Note: the PDK is modified. The flow below ran on IHP SG13G2 with a modified .lib file, in which the cells' delays, pin capacitances and power were randomly rescaled. The results are therefore not those of the original IHP SG13G2. The other PDK files (.lef, .gds, wire RC) are unchanged.

[config.mk]
export PLATFORM = ihp-sg13g2
export DESIGN_NAME = digit_glyph_arbiter
export DESIGN_NICKNAME = d
export VERILOG_FILES = /design/src/rtl/glyph_pkg.sv /design/src/rtl/digit_glyph_rom.sv /design/src/rtl/digit_glyph_arbiter.sv
export SDC_FILE = /design/constraint.sdc
export NUM_CORES = 1
export LEC_CHECK = 0
export ABC_AREA = 0
export BUFFER_PORTS_ARGS = -buffer_cell sg13g2_buf_4
export CORE_MARGIN = 35
export CORE_UTILIZATION = 45
export CTS_CLUSTER_SIZE = 6
export DETAILED_ROUTE_END_ITERATION = 16
export LIB_FILES = /design/modified/sg13g2_stdcell_typ_1p20V_25C.lib
export PLACE_DENSITY_LB_ADDON = 0.08
export SKIP_CTS_REPAIR_TIMING = 1
export SYNTH_ARGS = -nofsm -noshare
export SYNTH_HDL_FRONTEND = slang
export SYNTH_SLANG_ARGS = --single-unit
[constraint.sdc]
create_clock -name clk -period 3.4 [get_ports clk]
set_input_delay 0.68 -clock clk [delete_from_list [all_inputs] [get_ports clk]]
set_output_delay 0.68 -clock clk [all_outputs]
set_load 0.02 [all_outputs]
[src/rtl/glyph_pkg.sv]
// glyph_pkg
// Shared constants and the 5x5 digit bitmap table used by the glyph ROM and
// the arbiter that shares it.
//   GLYPH_W    : pixels per glyph row
//   GLYPH_ROWS : rows per glyph
//   DIGIT_W    : width of a digit code
//   YOFS_W     : width of a row offset
//   NUM_DIGITS : number of valid digit codes (0..9)
package glyph_pkg;

    localparam int GLYPH_W    = 5;
    localparam int GLYPH_ROWS = 5;
    localparam int DIGIT_W    = 4;
    localparam int YOFS_W     = 3;
    localparam int NUM_DIGITS = 10;

    typedef logic [GLYPH_W-1:0]            glyph_row_t;
    typedef logic [GLYPH_W*GLYPH_ROWS-1:0] glyph_bitmap_t;

    // Whole bitmap for one digit; row 0 sits in the top five bits and bit 4
    // of each row is the leftmost pixel. Codes 10..15 map to a blank glyph.
    function automatic glyph_bitmap_t glyph_bitmap(input logic [DIGIT_W-1:0] digit);
        glyph_bitmap_t bm;
        case (digit)
            4'd0:    bm = {5'b11111, 5'b10001, 5'b10001, 5'b10001, 5'b11111};
            4'd1:    bm = {5'b01100, 5'b00100, 5'b00100, 5'b00100, 5'b11111};
            4'd2:    bm = {5'b11111, 5'b00001, 5'b11111, 5'b10000, 5'b11111};
            4'd3:    bm = {5'b11111, 5'b00001, 5'b11111, 5'b00001, 5'b11111};
            4'd4:    bm = {5'b10001, 5'b10001, 5'b11111, 5'b00001, 5'b00001};
            4'd5:    bm = {5'b11111, 5'b10000, 5'b11111, 5'b00001, 5'b11111};
            4'd6:    bm = {5'b11111, 5'b10000, 5'b11111, 5'b10001, 5'b11111};
            4'd7:    bm = {5'b11111, 5'b00001, 5'b00001, 5'b00001, 5'b00001};
            4'd8:    bm = {5'b11111, 5'b10001, 5'b11111, 5'b10001, 5'b11111};
            4'd9:    bm = {5'b11111, 5'b10001, 5'b11111, 5'b00001, 5'b11111};
            default: bm = '0;
        endcase
        return bm;
    endfunction

endpackage

[src/rtl/digit_glyph_rom.sv]
// digit_glyph_rom
// Combinational glyph lookup: selects one 5-pixel row of a digit bitmap.
//   digit    : digit code; codes above 9 give a blank row
//   yofs     : row offset within the glyph; offsets above 4 give a blank row
//   row_bits : selected row, bit 4 = leftmost pixel
module digit_glyph_rom
    import glyph_pkg::*;
(
    input  logic [DIGIT_W-1:0] digit,
    input  logic [YOFS_W-1:0]  yofs,
    output glyph_row_t         row_bits
);

    glyph_bitmap_t bitmap;

    always_comb begin
        bitmap   = glyph_bitmap(digit);
        row_bits = '0;
        case (yofs)
            3'd0:    row_bits = bitmap[24:20];
            3'd1:    row_bits = bitmap[19:15];
            3'd2:    row_bits = bitmap[14:10];
            3'd3:    row_bits = bitmap[9:5];
            3'd4:    row_bits = bitmap[4:0];
            default: row_bits = '0;
        endcase
    end

endmodule

[src/rtl/digit_glyph_arbiter.sv]
// digit_glyph_arbiter
// Round-robin arbiter sharing one digit glyph ROM between NREQ requesters.
// The granted requester's digit/row offset is looked up in the grant cycle
// and the row is returned, tagged with the requester index, one cycle later.
//   clk       : system clock
//   reset     : asynchronous, active-low reset
//   req       : per-requester request, held until granted
//   req_digit : packed digit codes, requester i at [4i+3:4i]
//   req_yofs  : packed row offsets, requester i at [3i+2:3i]
//   gnt       : one-hot grant, combinational, zero while in reset
//   rsp_valid : registered, one cycle per grant
//   rsp_id    : registered index of the answered requester
//   rsp_bits  : registered glyph row, bit 4 = leftmost pixel
module digit_glyph_arbiter
    import glyph_pkg::*;
#(
    parameter int NREQ = 4,
    parameter int ID_W = $clog2(NREQ)
) (
    input  logic                      clk,
    input  logic                      reset,
    input  logic [NREQ-1:0]           req,
    input  logic [NREQ*DIGIT_W-1:0]   req_digit,
    input  logic [NREQ*YOFS_W-1:0]    req_yofs,
    output logic [NREQ-1:0]           gnt,
    output logic                      rsp_valid,
    output logic [ID_W-1:0]           rsp_id,
    output logic [GLYPH_W-1:0]        rsp_bits
);

    logic [ID_W-1:0]    ptr_q, ptr_d;
    logic               rsp_valid_q, rsp_valid_d;
    logic [ID_W-1:0]    rsp_id_q, rsp_id_d;
    glyph_row_t         rsp_bits_q, rsp_bits_d;

    logic [DIGIT_W-1:0] digit_arr [NREQ];
    logic [YOFS_W-1:0]  yofs_arr  [NREQ];

    logic               gnt_any;
    logic [ID_W-1:0]    gnt_idx;
    logic [ID_W:0]      cand;
    logic [NREQ-1:0]    gnt_raw;
    logic [DIGIT_W-1:0] sel_digit;
    logic [YOFS_W-1:0]  sel_yofs;
    glyph_row_t         rom_row;

    genvar gi;
    generate
        for (gi = 0; gi < NREQ; gi++) begin : g_unpack
            assign digit_arr[gi] = req_digit[gi*DIGIT_W +: DIGIT_W];
            assign yofs_arr[gi]  = req_yofs[gi*YOFS_W +: YOFS_W];
        end
    endgenerate

    // Find-first starting at ptr. The candidate index carries one extra bit
    // so the modulo-NREQ wrap works for non-power-of-two NREQ. Nothing is
    // granted while reset is held low.
    always_comb begin
        gnt_any = 1'b0;
        gnt_idx = '0;
        cand    = '0;
        gnt_raw = '0;
        for (int k = 0; k < NREQ; k++) begin
            cand = {1'b0, ptr_q} + (ID_W+1)'(k);
            if (cand >= (ID_W+1)'(NREQ)) begin
                cand = cand - (ID_W+1)'(NREQ);
            end
            if (!gnt_any && reset && req[cand[ID_W-1:0]]) begin
                gnt_any = 1'b1;
                gnt_idx = cand[ID_W-1:0];
            end
        end
        if (gnt_any) begin
            gnt_raw[gnt_idx] = 1'b1;
        end
    end

    assign gnt = gnt_raw;

    // Single shared ROM fed by the granted requester's operands.
    assign sel_digit = digit_arr[gnt_idx];
    assign sel_yofs  = yofs_arr[gnt_idx];

    digit_glyph_rom u_rom (
        .digit    (sel_digit),
        .yofs     (sel_yofs),
        .row_bits (rom_row)
    );

    // Pointer moves past the winner; id/bits hold when nothing is granted.
    always_comb begin
        ptr_d       = ptr_q;
        rsp_valid_d = gnt_any;
        rsp_id_d    = rsp_id_q;
        rsp_bits_d  = rsp_bits_q;
        if (gnt_any) begin
            ptr_d      = (gnt_idx == ID_W'(NREQ-1)) ? '0 : gnt_idx + 1'b1;
            rsp_id_d   = gnt_idx;
            rsp_bits_d = rom_row;
        end
    end

    always_ff @(posedge clk or negedge reset) begin
        if (!reset) begin
            ptr_q       <= '0;
            rsp_valid_q <= 1'b0;
            rsp_id_q    <= '0;
            rsp_bits_q  <= '0;
        end else begin
            ptr_q       <= ptr_d;
            rsp_valid_q <= rsp_valid_d;
            rsp_id_q    <= rsp_id_d;
            rsp_bits_q  <= rsp_bits_d;
        end
    end

    assign rsp_valid = rsp_valid_q;
    assign rsp_id    = rsp_id_q;
    assign rsp_bits  = rsp_bits_q;

endmodule
[ihp-sg13g2_excerpts/config.mk]
# From ihp-sg13g2/config.mk (excerpt)
# The design's config.mk overrides what is set with ?=.
export DONT_USE_CELLS += \
sg13g2_lgcp_1 \
sg13g2_sighold \
sg13g2_slgcp_1 \
sg13g2_dfrbp_2
export CORE_MARGIN ?= 17.5
export PLACE_DENSITY ?= 0.65
export MIN_ROUTING_LAYER    ?= Metal2
export MAX_ROUTING_LAYER    ?= Metal5
[ihp-sg13g2_excerpts/tech.lef]
# From ihp-sg13g2/lef/sg13g2_tech.lef (excerpt)
LAYER Metal1
  TYPE ROUTING ;
  DIRECTION HORIZONTAL ;
  PITCH 0.42 ;
  WIDTH 0.16 ;
END Metal1
LAYER Metal2
  TYPE ROUTING ;
  DIRECTION VERTICAL ;
  PITCH 0.48 ;
  WIDTH 0.20 ;
END Metal2
LAYER Metal3
  TYPE ROUTING ;
  DIRECTION HORIZONTAL ;
  PITCH 0.42 ;
  WIDTH 0.20 ;
END Metal3
LAYER Metal4
  TYPE ROUTING ;
  DIRECTION VERTICAL ;
  PITCH 0.48 ;
  WIDTH 0.20 ;
END Metal4
LAYER Metal5
  TYPE ROUTING ;
  DIRECTION HORIZONTAL ;
  PITCH 0.42 ;
  WIDTH 0.20 ;
END Metal5
# From ihp-sg13g2/lef/sg13g2_stdcell.lef (excerpt)
SITE CoreSite
  CLASS CORE ;
  SIZE 0.48 BY 3.78 ;
END CoreSite
[ihp-sg13g2_excerpts/setRC.tcl]
# From ihp-sg13g2/setRC.tcl (excerpt)
# kohm/um and pF/um, for estimates until the routed wires are extracted.
set_layer_rc -layer Metal2 -resistance 2.53519E-03 -capacitance 1.69121E-04
set_layer_rc -layer Metal3 -resistance 1.54329E-03 -capacitance 1.82832E-04
set_layer_rc -layer Metal4 -resistance 6.31424E-04 -capacitance 1.66454E-04
set_layer_rc -layer Metal5 -resistance 6.84051E-04 -capacitance 8.57431E-05
set_wire_rc -signal -resistance 2.07259E-03 -capacitance 1.73072E-04
set_wire_rc -clock -resistance 2.48603E-03 -capacitance 1.44812E-04
[ihp-sg13g2_excerpts/modified/cells.lib]
/* modified .lib (not the original values) */
/* An excerpt, not the whole library; the values are the modified ones that the flow read. Cells:
   for some kinds of gate, the type with the most instances after synthesis of run 1. Some cells of
   the worst setup path after synthesis of run 1 are included. Delay tables are given for some arcs
   of that path, cut to the rows and columns near its slews and loads. Where several tables fit an
   arc's edges, the slowest sets its delay; tables that set no delay on this path are left out.
   Further tables are examples, with their first few index points only. Everything else is left out.
   */
/* /design/modified/sg13g2_stdcell_typ_1p20V_25C.lib (modified) */
library (sg13g2_stdcell_typ_1p20V_25C) {
  delay_model : table_lookup;
  capacitive_load_unit (1,pf);
  leakage_power_unit : "1pW";
  time_unit : "1ns";
  voltage_unit : "1V";
  input_threshold_pct_fall : 50;
  input_threshold_pct_rise : 50;
  nom_voltage : 1.2;
  output_threshold_pct_fall : 50;
  output_threshold_pct_rise : 50;
  slew_lower_threshold_pct_fall : 20;
  slew_lower_threshold_pct_rise : 20;
  slew_upper_threshold_pct_fall : 80;
  slew_upper_threshold_pct_rise : 80;
  power_lut_template (POWER_7x7ds1) {
    variable_1 : input_transition_time;
    variable_2 : total_output_net_capacitance;
  }
  lu_table_template (TIMING_DELAY_7x7ds1) {
    variable_1 : input_net_transition;
    variable_2 : total_output_net_capacitance;
  }
  power_lut_template (passive_POWER_7x1ds1) {
    variable_1 : input_transition_time;
  }
  cell (sg13g2_a21o_1) {
    area : 12.7008;
    pin (X) {
      direction : "output";
      function : "((A1*A2)+B1)";
      max_capacitance : 0.3;
      timing () {
        related_pin : "A1";
        timing_sense : positive_unate;
        timing_type : combinational;
        when : "!B1";
        cell_fall (TIMING_DELAY_7x7ds1) {
          index_1 ("0.0186, 0.0966, 0.174");
          index_2 ("0.001, 0.0234");
          values ( \
            "0.168417, 0.284876", \
            "0.223103, 0.340801", \
            "0.259865, 0.380788" \
          );
        }
      }
    }
    pin (A1) {
      direction : "input";
      capacitance : 0.00266323;
      rise_capacitance : 0.00265578;
      fall_capacitance : 0.00267069;
    }
    pin (A2) {
      direction : "input";
      capacitance : 0.00275119;
      rise_capacitance : 0.00279436;
      fall_capacitance : 0.00270801;
    }
    pin (B1) {
      direction : "input";
      capacitance : 0.002579;
      rise_capacitance : 0.00264204;
      fall_capacitance : 0.00251596;
    }
  }
  cell (sg13g2_a21oi_1) {
    area : 9.072;
    cell_leakage_power : 122.49;
    pin (Y) {
      direction : "output";
      function : "!((A1*A2)+B1)";
      max_capacitance : 0.3;
    }
    pin (A1) {
      direction : "input";
      capacitance : 0.00295364;
      rise_capacitance : 0.0029262;
      fall_capacitance : 0.00298108;
    }
    pin (A2) {
      direction : "input";
      capacitance : 0.0029885;
      rise_capacitance : 0.0030339;
      fall_capacitance : 0.0029431;
    }
    pin (B1) {
      direction : "input";
      capacitance : 0.00282072;
      rise_capacitance : 0.00288982;
      fall_capacitance : 0.00275163;
    }
  }
  cell (sg13g2_a21oi_2) {
    area : 14.5152;
    pin (Y) {
      direction : "output";
      function : "!((A1*A2)+B1)";
      max_capacitance : 0.6;
      timing () {
        related_pin : "A2";
        timing_sense : negative_unate;
        timing_type : combinational;
        cell_rise (TIMING_DELAY_7x7ds1) {
          index_1 ("0.0186, 0.0966, 0.174");
          index_2 ("0.001, 0.0468");
          values ( \
            "0.0933216, 0.339873", \
            "0.143744, 0.400506", \
            "0.172999, 0.451445" \
          );
        }
        cell_fall (TIMING_DELAY_7x7ds1) {
          index_1 ("0.174, 0.3294");
          index_2 ("0.001, 0.0468, 0.078");
          values ( \
            "0.158545, 0.379871, 0.503074", \
            "0.203661, 0.477392, 0.614887" \
          );
        }
      }
    }
    pin (A1) {
      direction : "input";
      capacitance : 0.00569678;
      rise_capacitance : 0.00564295;
      fall_capacitance : 0.0057506;
    }
    pin (A2) {
      direction : "input";
      capacitance : 0.00595867;
      rise_capacitance : 0.00604793;
      fall_capacitance : 0.00586942;
    }
    pin (B1) {
      direction : "input";
      capacitance : 0.00552731;
      rise_capacitance : 0.00566602;
      fall_capacitance : 0.00538859;
    }
  }
  cell (sg13g2_a22oi_1) {
    area : 10.8486;
    pin (Y) {
      direction : "output";
      function : "!((A1*A2)+(B1*B2))";
      max_capacitance : 0.3;
      timing () {
        related_pin : "B1";
        timing_sense : negative_unate;
        timing_type : combinational;
        when : "(A1 * !A2)";
        cell_rise (TIMING_DELAY_7x7ds1) {
          index_1 ("0.0186, 0.0966, 0.174, 0.3294");
          index_2 ("0.001, 0.0234, 0.039");
          values ( \
            "0.104332, 0.346392, 0.511459", \
            "0.160296, 0.412165, 0.577744", \
            "0.198469, 0.47513, 0.642045", \
            "0.251442, 0.587637, 0.768435" \
          );
        }
      }
    }
    pin (A1) {
      direction : "input";
      capacitance : 0.00304154;
      rise_capacitance : 0.00301896;
      fall_capacitance : 0.00306412;
    }
    pin (A2) {
      direction : "input";
      capacitance : 0.00303378;
      rise_capacitance : 0.00308412;
      fall_capacitance : 0.00298344;
    }
    pin (B1) {
      direction : "input";
      capacitance : 0.00297711;
      rise_capacitance : 0.00311155;
      fall_capacitance : 0.00284269;
    }
    pin (B2) {
      direction : "input";
      capacitance : 0.00295508;
      rise_capacitance : 0.00301721;
      fall_capacitance : 0.00289296;
    }
  }
  cell (sg13g2_and2_1) {
    area : 9.072;
    cell_leakage_power : 191.278;
    pin (X) {
      direction : "output";
      function : "(A*B)";
      max_capacitance : 0.3;
      timing () {
        related_pin : "A";
        timing_sense : positive_unate;
        timing_type : combinational;
        cell_rise (TIMING_DELAY_7x7ds1) {
          index_1 ("0.0186, 0.0966");
          index_2 ("0.001, 0.0234");
          values ( \
            "0.0709383, 0.144538", \
            "0.105381, 0.180022" \
          );
        }
      }
    }
    pin (A) {
      direction : "input";
      capacitance : 0.00251713;
      rise_capacitance : 0.00251893;
      fall_capacitance : 0.00251533;
    }
    pin (B) {
      direction : "input";
      capacitance : 0.00251076;
      rise_capacitance : 0.0025636;
      fall_capacitance : 0.00245791;
    }
  }
  cell (sg13g2_buf_1) {
    area : 7.2576;
    cell_leakage_power : 83.8409;
    pin (X) {
      direction : "output";
      function : "A";
      max_capacitance : 0.3;
    }
    pin (A) {
      direction : "input";
      capacitance : 0.00289714;
      rise_capacitance : 0.00293469;
      fall_capacitance : 0.00285958;
    }
  }
  cell (sg13g2_buf_8) {
    area : 23.5872;
    pin (X) {
      direction : "output";
      function : "A";
      max_capacitance : 2.4;
      timing () {
        related_pin : "A";
        timing_sense : positive_unate;
        timing_type : combinational;
        cell_rise (TIMING_DELAY_7x7ds1) {
          index_1 ("0.174, 0.3294, 0.6408");
          index_2 ("0.001, 0.1872");
          values ( \
            "0.193973, 0.31858", \
            "0.252304, 0.384231", \
            "0.33273, 0.480328" \
          );
        }
      }
    }
    pin (A) {
      direction : "input";
      capacitance : 0.0109642;
      rise_capacitance : 0.0111473;
      fall_capacitance : 0.0107811;
    }
  }
  cell (sg13g2_dfrbpq_1) {
    area : 48.9888;
    cell_leakage_power : 719.828;
    pin (Q) {
      direction : "output";
      function : "IQ";
      max_capacitance : 0.3;
      timing () {
        related_pin : "CLK";
        timing_sense : non_unate;
        timing_type : rising_edge;
        cell_rise (TIMING_DELAY_7x7ds1) {
          index_1 ("0.0186, 0.0966");
          index_2 ("0.001, 0.0234");
          values ( \
            "0.206332, 0.292454", \
            "0.255926, 0.342807" \
          );
        }
      }
    }
    pin (CLK) {
      direction : "input";
      capacitance : 0.00246502;
      rise_capacitance : 0.00264272;
      fall_capacitance : 0.00225769;
      internal_power () {
        rise_power (passive_POWER_7x1ds1) {
          index_1 ("0.0186, 0.0966");
          values ( \
            "0.0058548, 0.00565007" \
          );
        }
      }
    }
    pin (D) {
      direction : "input";
      capacitance : 0.00126346;
      rise_capacitance : 0.00125448;
      fall_capacitance : 0.00127245;
    }
    pin (RESET_B) {
      direction : "input";
      capacitance : 0.00452713;
      rise_capacitance : 0.00453597;
      fall_capacitance : 0.00451976;
    }
    ff (IQ,IQN) {
      clear : "RESET_B'";
      clocked_on : "CLK";
      next_state : "D";
    }
  }
  cell (sg13g2_inv_1) {
    area : 5.4432;
    cell_leakage_power : 49.7725;
    pin (Y) {
      direction : "output";
      function : "!(A)";
      max_capacitance : 0.3;
      timing () {
        related_pin : "A";
        timing_sense : negative_unate;
        timing_type : combinational;
        cell_rise (TIMING_DELAY_7x7ds1) {
          index_1 ("0.0186, 0.0966, 0.174");
          index_2 ("0.001, 0.0234, 0.039");
          values ( \
            "0.0228268, 0.0942356, 0.142232", \
            "0.0442151, 0.141391, 0.1913", \
            "0.0548998, 0.178743, 0.234473" \
          );
        }
      }
    }
    pin (A) {
      direction : "input";
      capacitance : 0.00255203;
      rise_capacitance : 0.00259809;
      fall_capacitance : 0.00250598;
    }
  }
  cell (sg13g2_mux4_1) {
    area : 38.1024;
    cell_leakage_power : 539.371;
    pin (X) {
      direction : "output";
      function : "(A0*(!S0*!S1))+(A1*(S0*!S1))+(A2*(!S0*S1))+(A3*(S0*S1))";
      max_capacitance : 0.3;
      timing () {
        related_pin : "S0";
        timing_sense : negative_unate;
        timing_type : combinational;
        when : "(A2 * !A3 * S1)";
        cell_fall (TIMING_DELAY_7x7ds1) {
          index_1 ("0.0186, 0.0966, 0.174");
          index_2 ("0.001, 0.0234, 0.039");
          values ( \
            "0.37798, 0.535011, 0.61305", \
            "0.45479, 0.611548, 0.689796", \
            "0.503789, 0.660376, 0.737774" \
          );
        }
      }
      internal_power () {
        related_pin : "S1";
        rise_power (POWER_7x7ds1) {
          index_1 ("0.0186, 0.0966, 0.174");
          index_2 ("0.001, 0.0234");
          values ( \
            "0.00617227, 0.00642061", \
            "0.00641579, 0.00671658", \
            "0.00664151, 0.00686901" \
          );
        }
      }
    }
    pin (A0) {
      direction : "input";
      capacitance : 0.00250416;
      rise_capacitance : 0.00254329;
      fall_capacitance : 0.00246503;
    }
    pin (A1) {
      direction : "input";
      capacitance : 0.00248377;
      rise_capacitance : 0.0025205;
      fall_capacitance : 0.00244705;
    }
    pin (A2) {
      direction : "input";
      capacitance : 0.00250295;
      rise_capacitance : 0.00254052;
      fall_capacitance : 0.00246537;
    }
    pin (A3) {
      direction : "input";
      capacitance : 0.00255853;
      rise_capacitance : 0.00259505;
      fall_capacitance : 0.002522;
    }
    pin (S0) {
      direction : "input";
      capacitance : 0.0074239;
      rise_capacitance : 0.00884759;
      fall_capacitance : 0.00600021;
    }
    pin (S1) {
      direction : "input";
      capacitance : 0.00451624;
      rise_capacitance : 0.00456597;
      fall_capacitance : 0.00446652;
    }
  }
  cell (sg13g2_nand2b_1) {
    area : 9.072;
    cell_leakage_power : 97.7497;
    pin (Y) {
      direction : "output";
      function : "!(!A_N*B)";
      max_capacitance : 0.3;
      timing () {
        related_pin : "A_N";
        timing_sense : positive_unate;
        timing_type : combinational;
        cell_rise (TIMING_DELAY_7x7ds1) {
          index_1 ("0.0186, 0.0966, 0.174");
          index_2 ("0.001, 0.0234");
          values ( \
            "0.0833438, 0.188101", \
            "0.136706, 0.242376", \
            "0.17036, 0.276997" \
          );
        }
      }
      internal_power () {
        related_pin : "B";
        rise_power (POWER_7x7ds1) {
          index_1 ("0.0186, 0.0966, 0.174");
          index_2 ("0.001, 0.0234");
          values ( \
            "0.00130373, 0.00140144", \
            "0.00121141, 0.00131727", \
            "0.00129462, 0.00127876" \
          );
        }
      }
    }
    pin (A_N) {
      direction : "input";
      capacitance : 0.00260093;
      rise_capacitance : 0.00263564;
      fall_capacitance : 0.00256622;
    }
    pin (B) {
      direction : "input";
      capacitance : 0.00350943;
      rise_capacitance : 0.0036467;
      fall_capacitance : 0.00337217;
    }
  }
  cell (sg13g2_nor2_1) {
    area : 7.2576;
    cell_leakage_power : 87.8989;
    pin (Y) {
      direction : "output";
      function : "!(A+B)";
      max_capacitance : 0.3;
      timing () {
        related_pin : "A";
        timing_sense : negative_unate;
        timing_type : combinational;
        cell_rise (TIMING_DELAY_7x7ds1) {
          index_1 ("0.0186, 0.0966");
          index_2 ("0.001, 0.0234");
          values ( \
            "0.0482401, 0.198855", \
            "0.0754522, 0.234646" \
          );
        }
      }
    }
    pin (A) {
      direction : "input";
      capacitance : 0.00270621;
      rise_capacitance : 0.00268084;
      fall_capacitance : 0.00273157;
    }
    pin (B) {
      direction : "input";
      capacitance : 0.00259796;
      rise_capacitance : 0.00266357;
      fall_capacitance : 0.00253235;
    }
  }
  cell (sg13g2_o21ai_1) {
    area : 9.072;
    cell_leakage_power : 189.96;
    pin (Y) {
      direction : "output";
      function : "!((A1+A2)*B1)";
      max_capacitance : 0.3;
      timing () {
        related_pin : "A1";
        timing_sense : negative_unate;
        timing_type : combinational;
        cell_rise (TIMING_DELAY_7x7ds1) {
          index_1 ("0.0186, 0.0966, 0.174");
          index_2 ("0.001, 0.0234");
          values ( \
            "0.132346, 0.442781", \
            "0.18879, 0.506943", \
            "0.22549, 0.561855" \
          );
        }
      }
    }
    pin (A1) {
      direction : "input";
      capacitance : 0.00404586;
      rise_capacitance : 0.00415702;
      fall_capacitance : 0.0039347;
    }
    pin (A2) {
      direction : "input";
      capacitance : 0.00400872;
      rise_capacitance : 0.00423305;
      fall_capacitance : 0.00378439;
    }
    pin (B1) {
      direction : "input";
      capacitance : 0.00385156;
      rise_capacitance : 0.00395954;
      fall_capacitance : 0.00374357;
    }
  }
  cell (sg13g2_or2_1) {
    area : 9.072;
    cell_leakage_power : 147.066;
    pin (X) {
      direction : "output";
      function : "(A+B)";
      max_capacitance : 0.3;
      timing () {
        related_pin : "A";
        timing_sense : positive_unate;
        timing_type : combinational;
        cell_rise (TIMING_DELAY_7x7ds1) {
          index_1 ("0.0186, 0.0966, 0.174");
          index_2 ("0.001, 0.0234");
          values ( \
            "0.0653854, 0.141916", \
            "0.108495, 0.185632", \
            "0.136297, 0.214442" \
          );
        }
      }
    }
    pin (A) {
      direction : "input";
      capacitance : 0.00264156;
      rise_capacitance : 0.00263145;
      fall_capacitance : 0.00265166;
    }
    pin (B) {
      direction : "input";
      capacitance : 0.00245792;
      rise_capacitance : 0.00251339;
      fall_capacitance : 0.00240244;
    }
  }
}
The following results are with the modified .lib, not the original.
Use of the excerpt's cells after synthesis of run 1:

Instances and area
* nor2_1: number 20, area 145.2 sq um
* nand2b_1: number 17, area 154.2 sq um
* mux4_1: number 16, area 609.6 sq um
* a21oi_1: number 11, area 99.8 sq um
* dfrbpq_1: number 10, area 489.9 sq um
* inv_1: number 10, area 54.4 sq um
* and2_1: number 9, area 81.6 sq um
* o21ai_1: number 9, area 81.6 sq um
* or2_1: number 8, area 72.6 sq um
* a22oi_1: number 5, area 54.2 sq um
* a21o_1: number 4, area 50.8 sq um
* buf_1: number 3, area 21.8 sq um
* buf_8: number 2, area 47.2 sq um
* a21oi_2: number 2, area 29.0 sq um
* types not in the excerpt (14): number 56, area 577.0 sq um
* all cells: number 182, area 2569.0 sq um

Cell delays on the worst setup path before layout of run 1:

No wires, ideal clock.

* kind: input port to flip-flop
* input arrival: 0.6800 ns

Arcs
* a21o_1: arc A1 -> X, edge in and out fall -> fall, slew at the input 0.0000 ns, output load 0.0086 pF, cell delay 0.1947 ns, output arrival 0.8747 ns
* a21oi_2: arc A2 -> Y, edge in and out fall -> rise, slew at the input 0.0804 ns, output load 0.0400 pF, cell delay 0.3501 ns, output arrival 1.2247 ns
* buf_8: arc A -> X, edge in and out rise -> rise, slew at the input 0.3596 ns, output load 0.0714 pF, cell delay 0.3106 ns, output arrival 1.5353 ns
* mux4_1: arc S0 -> X, edge in and out rise -> fall, slew at the input 0.0996 ns, output load 0.0122 pF, cell delay 0.5348 ns, output arrival 2.0701 ns
* o21ai_1: arc A1 -> Y, edge in and out fall -> rise, slew at the input 0.1292 ns, output load 0.0060 pF, cell delay 0.2777 ns, output arrival 2.3477 ns
* a21oi_2: arc A2 -> Y, edge in and out rise -> fall, slew at the input 0.2064 ns, output load 0.0087 pF, cell delay 0.2068 ns, output arrival 2.5546 ns
* a22oi_1: arc B1 -> Y, edge in and out fall -> rise, slew at the input 0.1215 ns, output load 0.0012 pF, cell delay 0.1755 ns, output arrival 2.7301 ns

* data arrival time: 2.7301 ns
* required time: 3.2003 ns
* setup slack: 0.4702 ns

The following results are with the modified .lib, not the original.
==> results of run 1 <==
==> routing by layer <==
metal   share of wire (%)  GRT usage, %
Metal2                 55          11.2
Metal3                 43          6.70
Metal4                2.7             0
Metal5                  0             0
==> layout make-up <==
type                            instances  area [um^2]
Fill cell                             317         2080
Clock buffer                            3         43.5
Timing Repair Buffer                   61          806
Multi-Input combinational cell        155         1930
Inverter                               11         61.7
Sequential cell                        10          490
==> cell usage after synthesis (7+ instances only) <==
cell / number
or2_1: 8
inv_1: 10
o21ai_1: 9
nand2b_1: 17
nand2_1: 17
nor2_1: 20
mux4_1: 16
and2_1: 9
a21oi_1: 11
nand3_1: 8
nor3_1: 7
dfrbpq_1: 10
==> worst max-delay path by stage <==
stage,start,to,slack [ns]
final,ptr_q[1],rsp_bits[1],0.22
after floorplan,req[0],rsp_bits[2],0.47
after detailed placement,req[3],rsp_bits[0],-0.01
after global routing,ptr_q[1],rsp_bits[1],0.06
after global placement,req[3],rsp_bits[0],0.12
after CTS,ptr_q[1],rsp_bits[0],0.20
==> sequential cells by signal, indices dropped and copies added, names as in the netlist <==
signal,flops
rsp_bits,5
rsp_valid,1
ptr_q,2
rsp_id,2
==> layout by cell type (no fill, tap or decap), types with 2 or more instances in the layout <==
master / instances
a21oi_2: 2
nand3_1: 8
nor2b_1: 5
a22oi_1: 5
o21ai_1: 9
buf_8: 2
mux2_2: 4
dfrbpq_1: 10
mux4_1: 16
nor3_1: 7
or2_1: 8
buf_2: 2
nand2b_1: 17
a21o_1: 4
nor4_1: 2
buf_4: 48
and2_1: 9
and3_1: 5
a21oi_1: 11
inv_1: 10
nand3b_1: 2
nor2_1: 20
buf_1: 12
nand2_1: 17
==> cell families (layout without fill, tap and decap cells) <==
| family | count (synthesis) | count (layout) | share of synthesized area (%) |
|---|---|---|---|
| buf+inv | 17 | 75 | 5.65 |
| mux | 21 | 21 | 27.5 |
| flops | 10 | 10 | 19.1 |
| simple gates | 102 | 102 | 34.9 |
| compound gates | 32 | 32 | 12.8 |
==> tightest hold or removal path, stage by stage (launching register included) <==
cell,delay (ns)
dfrbpq_1,0.26
nor2_1,0.08
a21oi_1,0.06
==> report_power, final <==
group	switching (mW)	total (mW)	internal, mW
Combinational	0.117	0.225	0.108
Clock	0.0231	0.0454	0.0222
Sequential	0.0120	0.112	0.0997
==> key figures, run 1 <==
Run status
  – Status: finished clean

Synth
  – Ys flop type: dfrbpq_1
  – Post-synthesis net count: between 200 and 250
  – Yosys warnings: 1
  – Number of distinct library cells after synthesis: 28
  – Mapped Area: 2570 um^2
  – Post-Synthesis Cells: roughly 180
  – Yosys top cell area share: 23.7%
  – Top cell type by total area after synthesis: mux4_1
  – Mapped Avg Cell Area: 14.1 um^2
  – Flops & latches, synth: 10
  – Sequential fraction of the synthesis area: 19.1%
  – Synth area leaders: mux4_1 (24%), dfrbpq_1 (19%), nand2b_1 (6.0%), nor2_1 (5.7%), nand2_1 (4.8%)

Route
  – Drt pass-1 iters: 4
  – DR vias/cell: roughly 6.6
  – Metal4 wire length: 191 um
  – Post-DR wirelength/cell: around 30 um
  – DRT iter0 DRCs: 115
  – WL Metal2: between 3 and 4 mm
  – DR vias: 1580
  – Metal3 routed WL: 3.07 mm
  – Post-Route WL: 7.20 mm
  – Post-route ant nets: 0
  – # DRC: 0

Floorplanning
  – Die ar.: 21200 um^2
  – IO Pins: 46
  – Core area: 5410 um^2
  – DIE WIDTH: between 100 and 150 um
  – Die height: 146 um
  – Num tapcells: 0
  – Starting Density: 47.5%
  – # rows: 19

Worst hold path
  – Worst Hold Class: reg -> reg
  – Worst min-delay path endpoint: rsp_bits[0]
  – Hold_sp: rsp_bits[0]
  – Worst hold stages: 2

Job
  – Max-cap viol count: 0

CTS
  – # H-tree levels: 1
  – Worst-skew pair later-pin latency: between 0.2 and 0.3 ns
  – Clk slew on worst S/H paths: 0.06 ns
  – CTS sink count: 10
  – Total CTS buffers: 3
  – CTS tree: done
  – Root Buffer: buf_4
  – Max Buffers Root-to-Sink: 2

Setup path
  – Delay-heaviest family, CP: compound AO/OA/AOI/OAI gates
  – CP Buf/Inv Count: 2
  – Levels on crit path: 10
  – Crit-path slowest cell: mux4_1
  – Worst Setup Start Kind: register
  – Crit-path max cell delay: roughly 0.74 ns
  – Reg2reg path depth: 10
  – Most frequent CP cell: buf_1
  – R2r setup slk: 0.22 ns
  – CP arrival: 3.29 ns
  – CP endpoint kind: register
  – Reg2reg start: ptr_q[1]
  – Crit Path Class: reg -> reg
  – Required time worst endpoint: ~3.5 ns
  – Worst-path cell chain: nand2b_2 > a21o_1 > a21oi_2 > buf_1 > mux4_1 > buf_1 > nand2b_1 > nand3_1 > o21ai_1 > a21oi_1
  – Crit Path Max Fanout: 6
  – Crit Reg-Reg Endpoint: rsp_bits[1]

Placement
  – IO Port Bufs: 45
  – Placed cell count: ~240
  – Dpl cell area: 3280 um^2
  – Final HPWL DP: 6.23 mm
  – Final GP Congestion: 0.530
  – Pre-CTS setup slack: -0.0133 ns

GRT
  – All-layer global routing usage: between 4 and 5%
  – First-pass GRT wire length: roughly 11 mm
  – Vias in the first global route: around 1600
  – Largest net degree at the start of global routing: 9
  – Global route overflow: 0
  – Initial antenna violation count: 0

STA
  – Fmax: between 0.3 and 0.4 GHz
  – Worst slew pin tran: 0.369 ns
  – Final setup violating endpoints: 0
  – Fin crit share: roughly 94%
  – Setup tns final: 0 ns
  – Slew Limit Fails: 0
  – PnR worst setup slack: around 0.22 ns
  – Final hold violations: 0
  – Max-fanout violation count: 0
  – Unrepaired setup endpoints after global routing: no
  – Slew Limit Headroom: between 80% and 90%
  – Skew final: around 0.0017 ns
  – Minimum clock period: 3.18 ns
  – Hold_ws: 0.447 ns

Final layout
  – Nets: 276
  – N_diodes: 0
  – Final std cells w/o fill: 240
  – Final instance area: 3330 um^2
  – Share of cells above drive strength 1: 25.0%
  – Area grow syn2layout: 29.8%
  – Final Util: between 60% and 70%

Pwr
  – Max VDD drop: 0.930 mV
  – Tot Pwr: 0.382 mW
  – Pleak: approximately 120 nW
  – Pwr Density: approximately 110 nW/um^2
Power figures use the tool's default switching activity.
==> run 2: changes to the inputs <==
==> constraint.sdc (replaced) <==
create_clock -name clk -period 2.63 [get_ports clk]
set_input_delay 0.526 -clock clk [delete_from_list [all_inputs] [get_ports clk]]
set_output_delay 0.526 -clock clk [all_outputs]
set_load 0.02 [all_outputs]
The following results are with the modified .lib, not the original.
==> run 2 against run 1 <==
Cell area increased by 5.0%. Critical endpoint unchanged. Largest cell class unchanged. Count of clock-buffer cells in the layout unchanged. Fmax increased by 12%. The flow now finishes with violations (negative setup slack). First-iteration DRC count decreased by 1.7%. Power increased by 34%. Global-route usage about the same. Worst hold slack improved by 0.0019 ns. Combinational power increased by 38%. Critical path type unchanged. Clock skew increased by 0.0042 ns. Largest power group unchanged. Via count about the same. Wire length decreased by 0.86%.
==> key figures, run 2 (same netlist as run 1, synthesis figures left out) <==
Final layout
  – Number of fillers in the final layout: 297 (-6.3%)
  – Most frequent cells in the layout: buf_4 (51), buf_1 (22), nor2_1 (20)
  – Area grow syn2layout: 36.2%
  – FF/Latch Area: 492 um^2 (+0.37%)
  – Max reg flops: 5 (unchanged)
  – Most common cell after layout, fill and taps aside: buf_4
  – Share of cells above drive strength 1: 27.7% (+2.7 points)
  – Nets: 292 (+5.8%)
  – Footprint of the multi-input gates: 1950 um^2 (+1.0%)
  – Final std cells w/o fill: 256 (+6.7%)
  – N_diodes: 0 (unchanged)

Route
  – Post-Route WL: 7.14 mm (-0.86%)
  – DRT iter0 DRCs: 113 (-1.7%)
  – # DRC: 0 (unchanged)
  – Post-DR wirelength/cell: 27.9 um (-7.1%)
  – DR vias: 1579 (-0.063%)
  – DR vias/cell: 6.17 (-6.3%)
  – Post-route ant nets: 0 (unchanged)
  – Drt pass-1 iters: 4 (unchanged)

STA
  – Worst slew pin tran: 0.328 ns (-0.0408 ns)
  – Slew Limit Headroom: 86.9% (+1.6 points)
  – Minimum clock period: 2.83 ns (-0.353 ns)
  – Slew Limit Fails: 0 (unchanged)
  – Fin crit share: 108% (+14 points)
  – PnR worst setup slack: -0.201 ns (-0.417 ns)
  – Unrepaired setup endpoints after global routing: yes
  – Skew final: 0.00590 ns (+0.00416 ns)
  – Hold_ws: 0.448 ns (+0.00190 ns)
  – Final setup violating endpoints: 5 (+5)
  – Fmax: 0.353 GHz (+12%)
  – Setup tns final: -0.882 ns (-0.882 ns)
  – Max-fanout violation count: 0 (unchanged)
  – Final hold violations: 0 (unchanged)

CTS
  – # H-tree levels: 1 (unchanged)
  – CTS sink count: 10 (unchanged)
  – Root Buffer: buf_4
  – Clk slew on worst S/H paths: 0.06 ns (about the same)
  – Worst-skew pair later-pin latency: 0.29 ns (about the same)
  – CTS tree: done
  – Max Buffers Root-to-Sink: 2 (unchanged)
  – Total CTS buffers: 3 (unchanged)

Floorplanning
  – Starting Density: 47.5% (unchanged)
  – # rows: 19 (unchanged)
  – Num tapcells: 0 (unchanged)
  – Core area: 5410 um^2 (unchanged)
  – IO Pins: 46 (unchanged)
  – Die height: 146 um (unchanged)
  – DIE WIDTH: 146 um (unchanged)
  – Die ar.: 21200 um^2 (unchanged)

Setup path
  – Crit Path Class: reg -> reg
  – Reg2reg start: ptr_q[1]
  – CP endpoint kind: register
  – Worst-path cell chain: nand2b_2 > a21o_1 > a21oi_2 > buf_8 > buf_1 > buf_1 > mux4_1 > nand2b_1 > nand3_1 > o21ai_1 > a21oi_1
  – Worst Setup Start Kind: register
  – Crit Reg-Reg Endpoint: rsp_bits[1]
  – Reg2reg path depth: 11 (+1)
  – Crit Path Max Fanout: 8 (+2)
  – CP arrival: 2.94 ns (-0.35 ns)
  – Crit-path max cell delay: 0.53 ns (-0.21 ns)
  – Required time worst endpoint: 2.74 ns (-0.77 ns)
  – Crit-path slowest cell: mux4_1
  – R2r setup slk: -0.20 ns (-0.42 ns)
  – Most frequent CP cell: buf_1

Placement
  – Placed cell count: 247 (+4.7%)
  – Final HPWL DP: 6.26 mm (+0.52%)
  – Pre-CTS setup slack: -0.365 ns (-0.352 ns)
  – IO Port Bufs: 45 (unchanged)
  – Final GP Congestion: 0.538 (+1.4%)

GRT
  – Vias in the first global route: 1604 (unchanged)
  – Global route overflow: 0 (unchanged)
  – All-layer global routing usage: 4.39% (+0.032 points)
  – Largest net degree at the start of global routing: 9 (unchanged)
  – First-pass GRT wire length: 10.9 mm (about the same)
  – Initial antenna violation count: 0 (unchanged)

Run status
  – Failing checks: negative setup slack
  – Status: complete, but fails checks

Pwr
  – Max VDD drop: 0.742 mV (-20%)
  – Pleak: 119 nW (-2.5%)
  – Pwr Density: 146 nW/um^2 (+28%)

Worst hold path
  – Worst min-delay path endpoint: rsp_bits[3]
  – Worst hold stages: 2 (unchanged)
  – Hold_sp: rsp_bits[3]
  – Worst Hold Class: reg -> reg

Job
  – Max-cap viol count: 0 (unchanged)
-- run 2: changes by cell type in the layout (fill, tap and decap cells not counted), sizes merged --
cell | before | now
buf | 64 | 80
-- run 2: worst max-delay path by stage --
stage / slack [ns] / end / startpoint
global route: -0.37 / rsp_bits[0] / ptr_q[1]
CTS: -0.25 / rsp_bits[0] / ptr_q[1]
floorplan: -0.12 / rsp_bits[0] / req[0]
detailed placement: -0.37 / rsp_bits[0] / req[3]
finish: -0.20 / rsp_bits[1] / ptr_q[1]
global placement: -0.32 / rsp_bits[0] / req[2]
-- run 2: layout make-up --
type / instances / area share, %
clock buffers: 3 / 1.24
inverters: 11 / 1.76
multi-input cells: 155 / 55.8
flip-flops and latches: 10 / 14.0
repair buffers: 77 / 27.1
-- run 2: layer usage --
metal | track usage (%) | up-vias | routed length [um] | share of wire [%]
Metal1 | - | 830 | - | -
Metal2 | 11.4 | 726 | 4050 | 57
Metal3 | 6.64 | 23 | 2970 | 42
Metal4 | 0 | 0 | 120 | 1.7
Metal5 | 0 | - | 0 | 0
-- run 2: worst max-delay path: cells and delay by family, from the launching register on --
family | cells | cell delay (ns)
and+or+nand+nor | 3 | 0.48
buffers and inverters | 3 | 0.63
DFF | 1 | 0.27
muxes | 1 | 0.53
AOI/OAI and AO/OA | 4 | 0.73
-- run 2: power by group --
group          internal, mW  switching (mW)  total (mW)
sequential            0.130          0.0134       0.143
combinational         0.151           0.160       0.311
clock                0.0287          0.0286      0.0573
total                 0.309           0.202       0.511
-- run 2: per-stage QoR --
step	util (%)	total power, mW	instance area [um^2]
2_1_floorplan	-	0.325	2570
3_3_place_gp	62.2	0.438	3360
3_5_place_dp	62.2	0.444	3360
4_1_cts	63.0	0.503	3410
5_1_grt	64.7	0.546	3500
6_report	64.7	0.511	3500
==> run 3: changes to the inputs <==
--- a/config.mk
+++ b/config.mk
@@ -7,8 +7,10 @@
 export LEC_CHECK = 0
 export ABC_AREA = 0
 export BUFFER_PORTS_ARGS = -buffer_cell sg13g2_buf_4
+export CELL_PAD_IN_SITES_DETAIL_PLACEMENT = 0
+export CELL_PAD_IN_SITES_GLOBAL_PLACEMENT = 1
 export CORE_MARGIN = 35
-export CORE_UTILIZATION = 45
+export CORE_UTILIZATION = 38
 export CTS_CLUSTER_SIZE = 6
 export DETAILED_ROUTE_END_ITERATION = 16
 export LIB_FILES = /design/modified/sg13g2_stdcell_typ_1p20V_25C.lib
==> constraint.sdc (replaced) <==
create_clock -name clk -period 2.63 [get_ports clk]
set_input_delay 0.263 -clock clk [delete_from_list [all_inputs] [get_ports clk]]
set_output_delay 0.263 -clock clk [all_outputs]
set_load 0.02 [all_outputs]
The following results are with the modified .lib, not the original.
==> run 3 against run 2 <==
The flow still finishes with violations (negative setup slack). Worst hold slack lost 0.084 ns. Register-to-register slack lost 0.11 ns. Clock power grew 7.0%. Die area grew 9.4%. Count of clock-buffer cells in the layout is the same. Core utilization shrank 11 points. Global-route usage shrank 0.27 points. Clock skew shrank 0.0027 ns. Setup slack lost 0.11 ns. Non-clock buffer count grew 4. First-iteration DRC count shrank 27%. Largest power group unchanged. Highest routed layer unchanged.
==> key figures, run 3 (same netlist as run 1, synthesis figures left out) <==
STA
  – Max-fanout violation count: 0 (unchanged)
  – Slew Limit Fails: 0 (unchanged)
  – Final setup violating endpoints: 5 (unchanged)
  – Skew final: 0.00316 ns (-0.00274 ns)
  – Hold_ws: 0.364 ns (-0.0840 ns)
  – Minimum clock period: 2.94 ns (+0.105 ns)
  – Worst slew pin tran: 0.352 ns (+0.0242 ns)
  – Unrepaired setup endpoints after global routing: yes
  – Slew Limit Headroom: 85.9% (-0.96 points)
  – Fin crit share: 112% (+4.0 points)
  – Final hold violations: 0 (unchanged)
  – PnR worst setup slack: -0.306 ns (-0.105 ns)
  – Fmax: 0.341 GHz (-3.6%)

Placement
  – IO Port Bufs: 45 (unchanged)
  – Placed cell count: 251 (+1.6%)
  – Final GP Congestion: 0.507 (-5.7%)
  – Final HPWL DP: 6.43 mm (+2.8%)
  – Pre-CTS setup slack: -0.245 ns (+0.120 ns)

GRT
  – Global route overflow: 0 (unchanged)
  – First-pass GRT wire length: 11.2 mm (+2.7%)
  – Vias in the first global route: 1641 (+2.3%)
  – Initial antenna violation count: 0 (unchanged)
  – Largest net degree at the start of global routing: 9 (unchanged)
  – All-layer global routing usage: 4.12% (-0.27 points)

Run status
  – Failing checks: negative setup slack
  – Status: complete, but fails checks

Setup path
  – CP arrival: 3.04 ns (+0.10 ns)
  – Crit Path Max Fanout: 8 (unchanged)
  – Worst Setup Start Kind: register
  – CP endpoint kind: register
  – Required time worst endpoint: 2.73 ns (about the same)
  – Crit Path Class: reg -> reg

Job
  – Max-cap viol count: 0 (unchanged)

Floorplanning
  – Num tapcells: 0 (unchanged)
  – IO Pins: 46 (unchanged)
  – Die height: 152 um (+4.6%)
  – Core area: 6520 um^2 (+20%)
  – DIE WIDTH: 152 um (+4.6%)
  – # rows: 21 (+2)
  – Starting Density: 39.4% (-8.0 points)
  – Die ar.: 23200 um^2 (+9.4%)

Route
  – # DRC: 0 (unchanged)
  – DR vias/cell: 6.23 (+0.94%)
  – Metal3 routed WL: 3.14 mm (+5.7%)
  – Post-Route WL: 7.45 mm (+4.3%)
  – WL Metal2: 4.17 mm (+3.1%)
  – Post-route ant nets: 0 (unchanged)
  – Drt pass-1 iters: 4 (unchanged)
  – Metal4 wire length: 131 um (+9.2%)
  – Post-DR wirelength/cell: 28.5 um (+2.3%)
  – DRT iter0 DRCs: 83 (-27%)
  – DR vias: 1625 (+2.9%)

Final layout
  – Most common cell after layout, fill and taps aside: buf_4
  – Share of cells above drive strength 1: 26.1% (-1.7 points)
  – Nets: 296 (+1.4%)
  – N_diodes: 0 (unchanged)
  – Area grow syn2layout: 37.1%
  – Final std cells w/o fill: 261 (+2.0%)
  – Max reg flops: 5 (unchanged)
  – Final Util: 54.1% (-11 points)
  – Most frequent cells in the layout: buf_4 (48), buf_1 (27), nor2_1 (20)

CTS
  – Max Buffers Root-to-Sink: 2 (unchanged)
  – Root Buffer: buf_4
  – Total CTS buffers: 3 (unchanged)
  – CTS tree: done
  – CTS sink count: 10 (unchanged)
  – Clk slew on worst S/H paths: 0.07 ns (about the same)
  – # H-tree levels: 1 (unchanged)
  – Worst-skew pair later-pin latency: 0.29 ns (about the same)

Pwr
  – Combinational fraction of design power: 60.7% (about the same)
  – Pwr Density: 147 nW/um^2 (+0.95%)
  – Reg power frac: 27.5% (-0.5 points)
  – Tot Pwr: 0.519 mW (+1.6%)
  – Clock power frac: 11.8% (+0.6 points)
  – Switch Pwr: 0.208 mW (+2.9%)
  – Int Power: 0.311 mW (+0.70%)
  – Sw Ratio: 40.1% (+0.51 points)
  – Pleak: 169 nW (+42%)
  – Max VDD drop: 0.972 mV (+31%)

Worst hold path
  – Worst Hold Class: in -> async
-- run 3: cell types whose count changed in the layout (fill, tap and decap cells not counted), sizes merged --
cell and change:
buf +4, inv +1
-- run 3: critical path: stages (launching register included) --
cell and delay [ns]:
dfrbpq_2 0.27, nand2b_2 0.19, a21o_1 0.29, a21oi_2 0.33, buf_8 0.30, buf_2 0.18
mux2_2 0.37, a22oi_1 0.22, o21ai_1 0.24, a21oi_1 0.21, a22oi_1 0.15
-- run 3: through the flow --
stage / TNS [ns] / instance area (um^2)
floorplan: -0.173 / 2570
global placement: -0.986 / 3390
detailed placement: -1.11 / 3390
CTS: -1.30 / 3440
global route: -2.12 / 3520
finish: -1.30 / 3520
-- run 3: per-layer routing --
layer   part of all wire [%]  up-vias  GRT usage (%)
Metal4                   1.8        0              0
Metal1                     -      838              -
Metal2                    56      758           10.7
Metal3                    42       29           6.25
Metal5                     0        -              0
-- run 3: power by group through the flow --
stage               Sequential (mW)  Combinational [mW]  Clock (mW)
floorplan                     0.156               0.169           0
global placement              0.144               0.300           0
detailed placement            0.145               0.304           0
CTS                           0.144               0.305      0.0636
global route                  0.146               0.340      0.0684
finish                        0.143               0.315      0.0613
-- run 3: final cells by class --
type                    count  area (um^2)
flip-flops and latches     10          492
multi-input cells         155         1950
fillers                   393         2990
clock buffers               3         43.5
repair buffers             81          974
inverters                  11         61.7
clock inverters             1         5.44
-- run 3: final timing paths --
kind                             startpoint          end  slack (ns)  depth (start not counted)
worst max-delay path               ptr_q[1]  rsp_bits[4]       -0.31                         10
worst min-delay path                  reset     ptr_q[1]        0.36                          2
worst max register to register     ptr_q[1]  rsp_bits[4]       -0.31                         10
worst min register to register  rsp_bits[0]  rsp_bits[0]        0.45                          2
max in group asynchronous             reset  rsp_bits[2]        1.70                          3
min in group clk                rsp_bits[0]  rsp_bits[0]        0.45                          2
